--- src/rtl/svc_rv_pkg.sv ---
// Shared RV32 fetch-stage definitions: NOP encoding, branch opcode and B-immediate decode.
// Used by svc_rv_stage_if and, under SVC_RV_IF_BTFN_EN, by svc_rv_bpred_btfn.
package svc_rv_pkg;

   localparam logic [31:0] RV_NOP        = 32'h0000_0013;
   localparam logic [6:0]  OPCODE_BRANCH = 7'b1100011;

   // Sign-extended B-type immediate; bit 0 is always zero.
   function automatic logic [31:0] imm_b(input logic [31:0] instr);
      return {{19{instr[31]}}, instr[31], instr[7], instr[30:25], instr[11:8], 1'b0};
   endfunction

endpackage

--- src/rtl/svc_rv_bpred_btfn.sv ---
// Static backward-taken / forward-not-taken predictor for conditional branches.
// Only instantiated when SVC_RV_IF_BTFN_EN is defined.
module svc_rv_bpred_btfn
   import svc_rv_pkg::*;
#(
   parameter int XLEN = 32
) (
   input  logic [31:0]     instr_i,
   input  logic [XLEN-1:0] pc_i,
   output logic            taken_o,
   output logic [XLEN-1:0] target_o
);

   logic [31:0] imm;

   assign imm      = imm_b(instr_i);
   assign taken_o  = (instr_i[6:0] == OPCODE_BRANCH) && imm[12];
   assign target_o = pc_i + imm;

endmodule

--- src/rtl/svc_rv_stage_if.sv ---
// RV32 instruction-fetch stage: PC, synchronous imem request, one-entry skid and IF/ID register.
// Optional static branch prediction is built when SVC_RV_IF_BTFN_EN is defined.
module svc_rv_stage_if
   import svc_rv_pkg::*;
#(
   parameter int               XLEN     = 32,
   parameter logic [XLEN-1:0]  RESET_PC = 32'h0000_0000
) (
   input  logic            clk,
   input  logic            rst_n,
   input  logic            pc_stall,
   input  logic            if_id_stall,
   input  logic            if_id_flush,
   input  logic            pc_sel,
   input  logic [XLEN-1:0] pc_redirect,
   output logic            imem_ren,
   output logic [XLEN-1:0] imem_raddr,
   input  logic [31:0]     imem_rdata,
   output logic [31:0]     instr_id,
   output logic [XLEN-1:0] pc_id,
   output logic [XLEN-1:0] pc_plus4_id,
   output logic            valid_id,
   output logic            predicted_id
);

   logic [XLEN-1:0] pc_q, pc_d;
   logic            req_valid_q, req_valid_d;
   logic [XLEN-1:0] req_pc_q, req_pc_d;
   logic            skid_valid_q, skid_valid_d;
   logic [31:0]     skid_instr_q, skid_instr_d;
   logic [XLEN-1:0] skid_pc_q, skid_pc_d;
   logic [31:0]     instr_id_q, instr_id_d;
   logic [XLEN-1:0] pc_id_q, pc_id_d;
   logic [XLEN-1:0] pc_plus4_id_q, pc_plus4_id_d;
   logic            valid_id_q, valid_id_d;
   logic            predicted_id_q, predicted_id_d;

   logic            acc_valid;
   logic [31:0]     acc_instr;
   logic [XLEN-1:0] acc_pc;
   logic            accept;
   logic            pred_taken;

   assign imem_ren   = rst_n & ~pc_stall;
   assign imem_raddr = pc_q;

   // A parked skid entry is older than any live response, so it enters ID first.
   always_comb begin
      acc_valid = req_valid_q;
      acc_instr = imem_rdata;
      acc_pc    = req_pc_q;
      if (skid_valid_q) begin
         acc_valid = 1'b1;
         acc_instr = skid_instr_q;
         acc_pc    = skid_pc_q;
      end
   end

   assign accept = acc_valid & ~if_id_flush & ~if_id_stall;

`ifdef SVC_RV_IF_BTFN_EN
   logic            bp_taken;
   logic [XLEN-1:0] bp_target;

   svc_rv_bpred_btfn #(.XLEN(XLEN)) u_bpred (
      .instr_i  (acc_instr),
      .pc_i     (acc_pc),
      .taken_o  (bp_taken),
      .target_o (bp_target)
   );

   assign pred_taken = accept & bp_taken;
`else
   assign pred_taken = 1'b0;
`endif

   always_comb begin
      pc_d        = pc_q;
      req_pc_d    = pc_q;
      req_valid_d = ~pc_stall & ~pc_sel & ~pred_taken;
      if (pc_sel) begin
         pc_d = pc_redirect;
`ifdef SVC_RV_IF_BTFN_EN
      end else if (pred_taken) begin
         pc_d = bp_target;
`endif
      end else if (!pc_stall) begin
         pc_d = pc_q + XLEN'(4);
      end
   end

   always_comb begin
      skid_valid_d   = skid_valid_q;
      skid_instr_d   = skid_instr_q;
      skid_pc_d      = skid_pc_q;
      instr_id_d     = instr_id_q;
      pc_id_d        = pc_id_q;
      pc_plus4_id_d  = pc_plus4_id_q;
      valid_id_d     = valid_id_q;
      predicted_id_d = predicted_id_q;
      if (if_id_flush) begin
         instr_id_d     = RV_NOP;
         valid_id_d     = 1'b0;
         predicted_id_d = 1'b0;
         skid_valid_d   = 1'b0;
      end else if (if_id_stall) begin
         if (req_valid_q) begin
            skid_valid_d = 1'b1;
            skid_instr_d = imem_rdata;
            skid_pc_d    = req_pc_q;
         end
      end else if (acc_valid) begin
         instr_id_d     = acc_instr;
         pc_id_d        = acc_pc;
         pc_plus4_id_d  = acc_pc + XLEN'(4);
         valid_id_d     = 1'b1;
         predicted_id_d = pred_taken;
         skid_valid_d   = 1'b0;
      end else begin
         instr_id_d     = RV_NOP;
         valid_id_d     = 1'b0;
         predicted_id_d = 1'b0;
      end
   end

   always_ff @(posedge clk) begin
      if (!rst_n) begin
         pc_q           <= RESET_PC;
         req_valid_q    <= 1'b0;
         req_pc_q       <= '0;
         skid_valid_q   <= 1'b0;
         skid_instr_q   <= RV_NOP;
         skid_pc_q      <= '0;
         instr_id_q     <= RV_NOP;
         pc_id_q        <= '0;
         pc_plus4_id_q  <= XLEN'(4);
         valid_id_q     <= 1'b0;
         predicted_id_q <= 1'b0;
      end else begin
         pc_q           <= pc_d;
         req_valid_q    <= req_valid_d;
         req_pc_q       <= req_pc_d;
         skid_valid_q   <= skid_valid_d;
         skid_instr_q   <= skid_instr_d;
         skid_pc_q      <= skid_pc_d;
         instr_id_q     <= instr_id_d;
         pc_id_q        <= pc_id_d;
         pc_plus4_id_q  <= pc_plus4_id_d;
         valid_id_q     <= valid_id_d;
         predicted_id_q <= predicted_id_d;
      end
   end

   // The hazard unit holds the PC whenever it stalls IF/ID, so the skid can never overflow.
   skid_no_overflow: assert property (@(posedge clk) disable iff (!rst_n)
      (if_id_stall && !if_id_flush && req_valid_q) |-> !skid_valid_q);

   assign instr_id     = instr_id_q;
   assign pc_id        = pc_id_q;
   assign pc_plus4_id  = pc_plus4_id_q;
   assign valid_id     = valid_id_q;
   assign predicted_id = predicted_id_q;

endmodule

--- config.mk ---
export PLATFORM = ihp-sg13g2
export DESIGN_NAME = svc_rv_stage_if
export DESIGN_NICKNAME = d
export VERILOG_FILES = /design/src/rtl/svc_rv_pkg.sv /design/src/rtl/svc_rv_bpred_btfn.sv /design/src/rtl/svc_rv_stage_if.sv
export SDC_FILE = /design/constraint.sdc
export NUM_CORES = 1
export LEC_CHECK = 0
export BUFFER_PORTS_ARGS = -buffer_cell sg13g2_buf_4
export CORE_MARGIN = 20
export CORE_UTILIZATION = 51
export CTS_CLUSTER_SIZE = 6
export DETAILED_ROUTE_END_ITERATION = 6
export GPL_TIMING_DRIVEN = 0
export PLACE_DENSITY = 0.78
export SETUP_SLACK_MARGIN = 0.15
export SLEW_MARGIN = 25
export SYNTH_ARGS = -nofsm -noshare
export SYNTH_HDL_FRONTEND = slang
export SYNTH_SLANG_ARGS = --single-unit
--- constraint.sdc ---
create_clock -name clk -period 1.56 [get_ports clk]
set_input_delay 0.312 -clock clk [delete_from_list [all_inputs] [get_ports clk]]
set_output_delay 0.312 -clock clk [all_outputs]
set_load 0.005 [all_outputs]
=== After elaboration in Yosys (flattened, before gate mapping) ===
Cells that the tools add are included.

* Output and inout bits: 131
* Bits in registers: 227
* Logic and storage cells: 36
* Input port bits: 70

* Multiplexer cells: 10
* Reductions and logical operators: 5
* Bitwise logic cells: 7
* $add $sub $neg: 2
* Eq/ne operators: 2

{| class="wikitable"
|+ Operators with widths
! operator !! count
|-
| $mux 32 || 5
|-
| $add 32x3->32 const B || 2
|-
| $reduce_and 3->1 || 2
|-
| $mux 1 || 5
|-
| $not 1->1 || 5
|-
| $ne 2x1->1 const B || 2
|-
| $and 1x1->1 || 2
|-
| $reduce_and 2->1 || 1
|-
| $reduce_bool 2->1 || 1
|-
| $reduce_or 2->1 || 1
|}

=== Depth between registers and ports, before layout ===
Gate-level depths: netlist (run 1).

* Depth after elaboration: 3
* Mapped depth: 10
* Depth with buffers taken out: 6

=== Least setup slack after synthesis (run 1) ===
OpenSTA, ideal clock, no wires.

* Path type: input to register
* Start point: input port pc_stall
* End point: register pc_q[31] (netlist: imem_raddr[31])
* Library setup time: 0.121 ns
* Path buffers: 2
* Arrival: 1.401 ns
* Required time: 1.439 ns
* Slack: 0.037 ns
* Cell stages on the path: 8
* Path through: nand3b_1 > buf_1 > nor4_2 > nand4_1 > buf_4 > nor3_2 > mux2_1 > nor2_1

* Word-level cells in the longest chain between the ends: 1

{| class="wikitable"
|+ Ends and longest elaborated chain
! what !! line !! RTL
|-
| from (decl) || svc_rv_stage_if.sv:11 || <nowiki>input logic pc_stall,</nowiki>
|-
| $ne 2x1->1 (no line) || n/a ||
|-
| to (signal assigned) || svc_rv_stage_if.sv:140 || <nowiki>pc_q <= pc_d;</nowiki>
|-
| to (decl) || svc_rv_stage_if.sv:26 || <nowiki>logic [XLEN-1:0] pc_q, pc_d;</nowiki>
|}

No other way between the ends.
A chain may end at the register's enable or synchronous reset.

=== Worst setup path in the final report (run 1) ===
* Start point: register skid_valid_q
* End point: register pc_plus4_id_q[30] (netlist: pc_plus4_id[30])

* Word-level cells in the longest chain between the ends: 2
* Elaborated cells on any way between the ends: 4
* Classes of those cells: 1 x add/sub; 2 x mux; 1 x reduce/logical

{| class="wikitable"
|+ Ends and longest elaborated chain
! what !! line !! RTL
|-
| from (decl) || svc_rv_stage_if.sv:29 || <nowiki>logic skid_valid_q, skid_valid_d;</nowiki>
|-
| from (signal assigned) || svc_rv_stage_if.sv:143 || <nowiki>skid_valid_q <= skid_valid_d;</nowiki>
|-
| $mux 32 / $mux 1 (equally long branches) || svc_rv_stage_if.sv:52 || <nowiki>if (skid_valid_q) begin</nowiki>
|-
| $add 32x3->32 / $reduce_and 3->1 (equally long branches) || n/a ||
|-
| to (signal assigned) || svc_rv_stage_if.sv:148 || <nowiki>pc_plus4_id_q <= pc_plus4_id_d;</nowiki>
|-
| to (decl) || svc_rv_stage_if.sv:34 || <nowiki>logic [XLEN-1:0] pc_plus4_id_q, pc_plus4_id_d;</nowiki>
|}

Parallel ways exist; a longest one is shown, timed or not.

==> metrics.yaml, run 1 <==
run_status: "finished with violations"
failed_checks: "setup timing"
finalNonFillerCells: 1805
startpoint_type: "register"
post_drt_wl_per_cell_um: 32.3
cts.sinks: 225
p_int_mw: 12.6
max_slew_margin: 0.877
vias: 10900
p_leak_nw: 791
grt_pass1_wl_mm: 79.9
ys.warnings.count: 1
grt_max_degree: 9
yosysUniqueCellTypes: 35
fillers: 1372
drt_iter0_markers: 729
grt_antenna_before_repair: 0
tritoncts: "done"
numCtsBuffers: 47
timing.final.max_slew_violations: 0
rows: 51
tap_cells: 0
path_clk_slew_ns: 0.02
drt.antenna.violating_nets: 0
initial_core_util: 0.528
ir_drop_uv: 14700
drive_above_1_share: 0.273
switchingPower_mw: 2.49
worstPathMaxFanout: 6
synthCells: 1144
synth_flop_cell: "dfrbpq_1"
cts_buffer_depth: 3
synth-seq-cells: 225
core_um2: 38300
hold-worst-slack_ns: 0.176
drc_errors: 0
p_comb_frac: 0.062
dp_cells: 1643
fp.dieH_um: 239
crit_required_ns: 1.75
die_w_um: 239
antenna_cells: 0
syn-cell-area_um2: 20200
finalHoldViolCount: 0
powerDensity_nw_per_um2: 492
grt-ovfl-total: 0
endpoint_kind: "register"
routabilityCongestion: 0.545
rsz0062_at_grt: "yes"
io_buffers: 196
grt_pass1_vias: 10600
fin_ws_ns: -0.187
fin_skew_ns: 0.0104
max-cap-violations: 0
hold_class: "in2reg"
setup_violations: 61
areaGrowthSynthToFinish_pct: 51.5
critPathKind: "reg2reg"
clockPowerShare: 0.404
layout_min_cycle_time_ns: 1.75
holdBufCountCts: 0
switching_share: 0.165
syn_avg_cell_area_um2: 17.7
drtPass1Iterations: 5
clk_latency_ns: 0.31
wl_mm: 58.3
htreeDepth: 3
hpwl_mm: 39.8
track_usage: 0.121
ios: 201
fmax_ghz: 0.572
cp.arrival_ns: 1.94
routed_via_density: 6.02
dieArea_um2: 57200
drv_fanout: 0
nets: 1874
timing.final.crit_share: 1.12
worst_pin_slew_ns: 0.308
cts-root-buf: "buf_8"
seqPwrFrac: 0.534
ys_seq_area_frac: 0.545
## worst max-delay path, stage by stage (launching register included)
cell and delay (ns):
dfrbpq_2 0.19, buf_8 0.09, buf_16 0.08, buf_1 0.10
nand4_1 0.16, o21ai_1 0.14, nand3_1 0.17, buf_2 0.13
buf_4 0.08, buf_8 0.07, nor4_2 0.17, a221oi_1 0.14
nand2b_1 0.10
## worst paths after layout
kind,end,from,slack [ns],depth (start not counted)
setup reg to reg,pc_plus4_id[30],skid_valid_q,-0.19,12
setup / recovery,pc_plus4_id[30],skid_valid_q,-0.19,12
hold reg to reg,req_pc_q[1],imem_raddr[1],0.29,1
hold / removal,req_valid_q,pc_stall,0.18,2
## area by class of cell
type | instances | area [µm²] | share of cell area
Inverter | 20 | 114 | 0.00373
Tie cell | 226 | 1640 | 0.0535
Clock buffer | 50 | 2050 | 0.0669
Buffer | 98 | 1440 | 0.0469
Sequential cell | 225 | 11000 | 0.360
Timing Repair Buffer | 387 | 5530 | 0.180
Multi-Input combinational cell | 799 | 8840 | 0.288
## what timing repair did
| item | in CTS | in global routing |
|---|---|---|
| endpoints found under the hold margin | 0 | 0 |
| resized for setup | 218 | 144 |
| pin swaps | 72 | 90 |
| setup endpoints to repair | 174 | 157 |
| setup buffers | 69 | 43 |
## routing by layer
metal,vias up,wire length [µm],global-route usage
Metal1,5225,-,-
Metal2,5068,28800,0.289
Metal3,566,25100,0.197
Metal4,10,4350,0.00648
Metal5,-,88,0
## stage by stage
| stage | total power, mW | cell area [µm²] | utilization | worst slack (ns) | TNS [ns] |
|---|---|---|---|---|---|
| after floorplan | 8.45 | 21900 | - | 0.137 | 0 |
| after global placement | 8.80 | 24700 | 0.645 | -0.179 | -8.00 |
| after detailed placement | 8.86 | 25300 | 0.660 | -1.34 | -92.45 |
| after CTS | 15.0 | 29300 | 0.765 | 0.00660 | 0 |
| after global routing | 15.4 | 30600 | 0.800 | -0.323 | -8.81 |
| final | 15.1 | 30600 | 0.800 | -0.187 | -3.14 |
## power groups by stage
stage               clock network, mW  registers [mW]  logic (mW)
detailed placement                  0            8.11       0.749
global placement                    0            8.10       0.698
global route                     6.32            8.07        1.01
CTS                              6.10            8.05       0.830
finish                           6.10            8.06       0.928
floorplan                           0            8.08       0.367
## layout by cell type, fill, tap and decap left out, types with 13 or more instances in the layout
cell type,instances
buf_1,169
buf_8,54
a21oi_1,40
nor2_1,100
nand4_1,20
nand2b_1,13
nor3_1,52
mux2_1,79
a221oi_1,33
o21ai_1,47
buf_4,210
nor3_2,23
nor2_2,34
buf_2,32
inv_1,19
a21oi_2,16
buf_16,70
tiehi,225
xnor2_1,16
nand2_1,49
nor2b_1,31
nand3_1,48
and2_1,97
dfrbpq_1,214
xor2_1,15
nor2b_2,13
## flip-flops by register name, summed over array words and instances (netlist names)
| signal | count |
|---|---|
| skid_valid_q | 1 |
| pc_id | 32 |
| req_pc_q | 32 |
| imem_raddr | 32 |
| instr_id | 32 |
| valid_id | 1 |
| pc_plus4_id | 30 |
| skid_instr_q | 32 |
| req_valid_q | 1 |
| skid_pc_q | 32 |
## synth_stat cells (8+ instances only)
master / n / area share
nand4_1: 20 / 0.011
a21oi_1: 56 / 0.025
nand3b_1: 11 / 0.0069
nand3_1: 48 / 0.022
nor2_1: 131 / 0.047
nor4_1: 8 / 0.0043
inv_1: 20 / 0.0054
nand2_1: 57 / 0.020
and2_1: 97 / 0.043
dfrbpq_1: 225 / 0.54
and3_1: 8 / 0.0050
xnor2_1: 16 / 0.011
nor3_1: 73 / 0.033
o21ai_1: 47 / 0.021
mux2_1: 87 / 0.078
nand2b_1: 15 / 0.0067
buf_2: 13 / 0.0058
a221oi_1: 33 / 0.024
xor2_1: 15 / 0.011
buf_1: 80 / 0.029
nor2b_1: 44 / 0.020
## kinds of logic after synthesis
family | synth area share
AOI/OAI and AO/OA | 0.0747
xor gates and xnor gates | 0.0222
DFF | 0.545
other | 0.000717
and+or+nand+nor | 0.236
buffers and inverters | 0.0439
muxes | 0.0780
No activity file was read; power rests on OpenSTA's default activity.
==> run 2: changes to the inputs <==
--- a/config.mk
+++ b/config.mk
@@ -6,13 +6,14 @@
 export NUM_CORES = 1
 export LEC_CHECK = 0
 export BUFFER_PORTS_ARGS = -buffer_cell sg13g2_buf_4
-export CORE_MARGIN = 20
+export CORE_MARGIN = 25
 export CORE_UTILIZATION = 51
 export CTS_CLUSTER_SIZE = 6
 export DETAILED_ROUTE_END_ITERATION = 6
 export GPL_TIMING_DRIVEN = 0
 export PLACE_DENSITY = 0.78
 export SETUP_SLACK_MARGIN = 0.15
+export SKIP_LAST_GASP = 1
 export SLEW_MARGIN = 25
 export SYNTH_ARGS = -nofsm -noshare
 export SYNTH_HDL_FRONTEND = slang
==> run 2 against run 1 <==
Net effect:
- critical endpoint is now pc_id[4]
- largest power group unchanged
- via count up 1.0%
- the run still ends with setup timing unresolved
- wire length rose by 5.3%
- cell count increased by 0.66%
- largest cell class unchanged
==> metrics.yaml, run 2 (synthesis gave the netlist of run 1 again) <==
run_status: "finished with violations"
failed_checks: "setup timing"
drv_fanout: 0
tap_cells: 0
hold-worst-slack_ns: 0.169
critPathMaxStageDelay_ns: 0.19
ios: 201
reg2reg_depth: 19
io_buffers: 196
routed_via_density: 6.04
dr_wl_metal3_mm: 25.9
ir_drop_uv: 12100
rsz0062_at_grt: "yes"
dpl_worst_slack_ns: -1.25
fin_skew_ns: 0.0131
post_drt_wl_per_cell_um: 33.8
finalNonFillerCells: 1817
cts-root-buf: "buf_8"
nets: 1886
min_path_cells: 2
final_core_util: 0.793
drc_errors: 0
critPathTopFamily: "buffers and inverters"
initial_core_util: 0.518
grt-ovfl-total: 0
most-common-layout-cells: "225 x tiehi, 214 x dfrbpq_1, 209 x buf_4"
hpwl_mm: 41.2
post_dp_cell_area_um2: 25300
path_clk_slew_ns: 0.02
vias: 11000
crit_required_ns: 1.74
cp_cell_sequence: "buf_8 > nand2b_1 > buf_1 > buf_1 > buf_1 > buf_1 > buf_1 > buf_2 > buf_1 > buf_1 > buf_1 > buf_1 > buf_1 > buf_1 > buf_1 > buf_1 > a21oi_2 > a21oi_2 > nor2_2"
cts_buffer_depth: 3
final_cell_area_um2: 31000
finalHoldViolCount: 0
endpoint_kind: "register"
powerDensity_nw_per_um2: 487
htreeDepth: 3
holdBufCountCts: 0
grt_max_degree: 9
critPathKind: "reg2reg"
setup_violations: 32
die_w_um: 249
grt_antenna_before_repair: 0
cts.sinks: 225
final_common_cell: "tiehi"
wl_mm: 61.4
dr_wl_metal4_mm: 5.45
grt_pass1_wl_mm: 80.8
drt_iter0_markers: 984
drt.antenna.violating_nets: 0
fp.dieH_um: 249
drive_above_1_share: 0.280
worstPathMaxFanout: 4
track_usage: 0.114
timing.final.max_slew_violations: 0
max_slew_margin: 0.844
dieArea_um2: 62100
drt-metal2-wl_mm: 29.9
cp.depth: 19
worst_pin_slew_ns: 0.391
dp_cells: 1643
drtPass1Iterations: 5
clk_latency_ns: 0.30
path_buf_inv: 15
antenna_cells: 0
p_leak_nw: 824
areaGrowthSynthToFinish_pct: 53.2
numCtsBuffers: 47
tritoncts: "done"
fin_ws_ns: -0.170
cp_slowest_cell: "dfrbpq_2"
layout_min_cycle_time_ns: 1.73
timing.final.crit_share: 1.11
max-cap-violations: 0
fmax_ghz: 0.578
grt_pass1_vias: 10700
hold_class: "in2reg"
routabilityCongestion: 0.538
cp.arrival_ns: 1.91
startpoint_type: "register"
core_um2: 39100
rows: 52
critPathMostFrequentCell: "buf_1"
==> run 2: path summary, 6_finish.rpt <==
check | from | to | slack, ns
worst min register to register | pc_id[2] | pc_id[2] | 0.29
worst max register to register | skid_valid_q | pc_id[4] | -0.17
worst max-delay path | skid_valid_q | pc_id[4] | -0.17
worst min-delay path | pc_stall | req_valid_q | 0.17
==> run 2: power breakdown <==
| part | total [mW] | switching (mW) | internal, mW |
|---|---|---|---|
| Combinational | 0.949 | 0.491 | 0.457 |
| Clock | 6.10 | 1.92 | 4.17 |
| Sequential | 8.06 | 0.0867 | 7.97 |
| Total | 15.1 | 2.50 | 12.6 |
==> run 2: metal layers <==
metal	part of all wire	vias up	track usage
Metal2	0.49	5127	0.272
Metal5	0.0021	-	0.000837
Metal3	0.42	585	0.182
Metal1	-	5244	-
Metal4	0.089	24	0.0130
==> run 2: final cells by class <==
| cell class | count | area, µm² |
|---|---|---|
| buffer | 98 | 1490 |
| clock buffer | 50 | 2050 |
| timing repair buffer | 399 | 5790 |
| sequential | 225 | 11000 |
| fill | 1433 | 8070 |
| multi-input combinational | 799 | 8860 |
| inverter | 20 | 114 |
| tie | 226 | 1640 |
==> run 2: per-stage QoR <==
step           total power [mW]  setup TNS [ns]
6_report                   15.1           -2.09
2_1_floorplan              8.45               0
5_1_grt                    15.4           -6.44
3_5_place_dp               8.86          -91.50
3_3_place_gp               8.81           -7.34
4_1_cts                    15.0               0
==> run 2: timing repair <==
item                       in CTS  in global routing
gates resized for setup       162                221
cloned                          0                  0
setup endpoints to repair     192                135
setup buffers                  65                 59
pin swaps                      49                106
==> run 2: worst reg2reg max path, stage by stage, from the launching register on <==
cell and delay [ns]:
dfrbpq_2 0.19, buf_8 0.09, nand2b_1 0.09, buf_1 0.09, buf_1 0.07, buf_1 0.06
buf_1 0.06, buf_1 0.07, buf_2 0.08, buf_1 0.08, buf_1 0.08, buf_1 0.08
buf_1 0.09, buf_1 0.09, buf_1 0.08, buf_1 0.07, buf_1 0.09, a21oi_2 0.08
a21oi_2 0.07, nor2_2 0.03
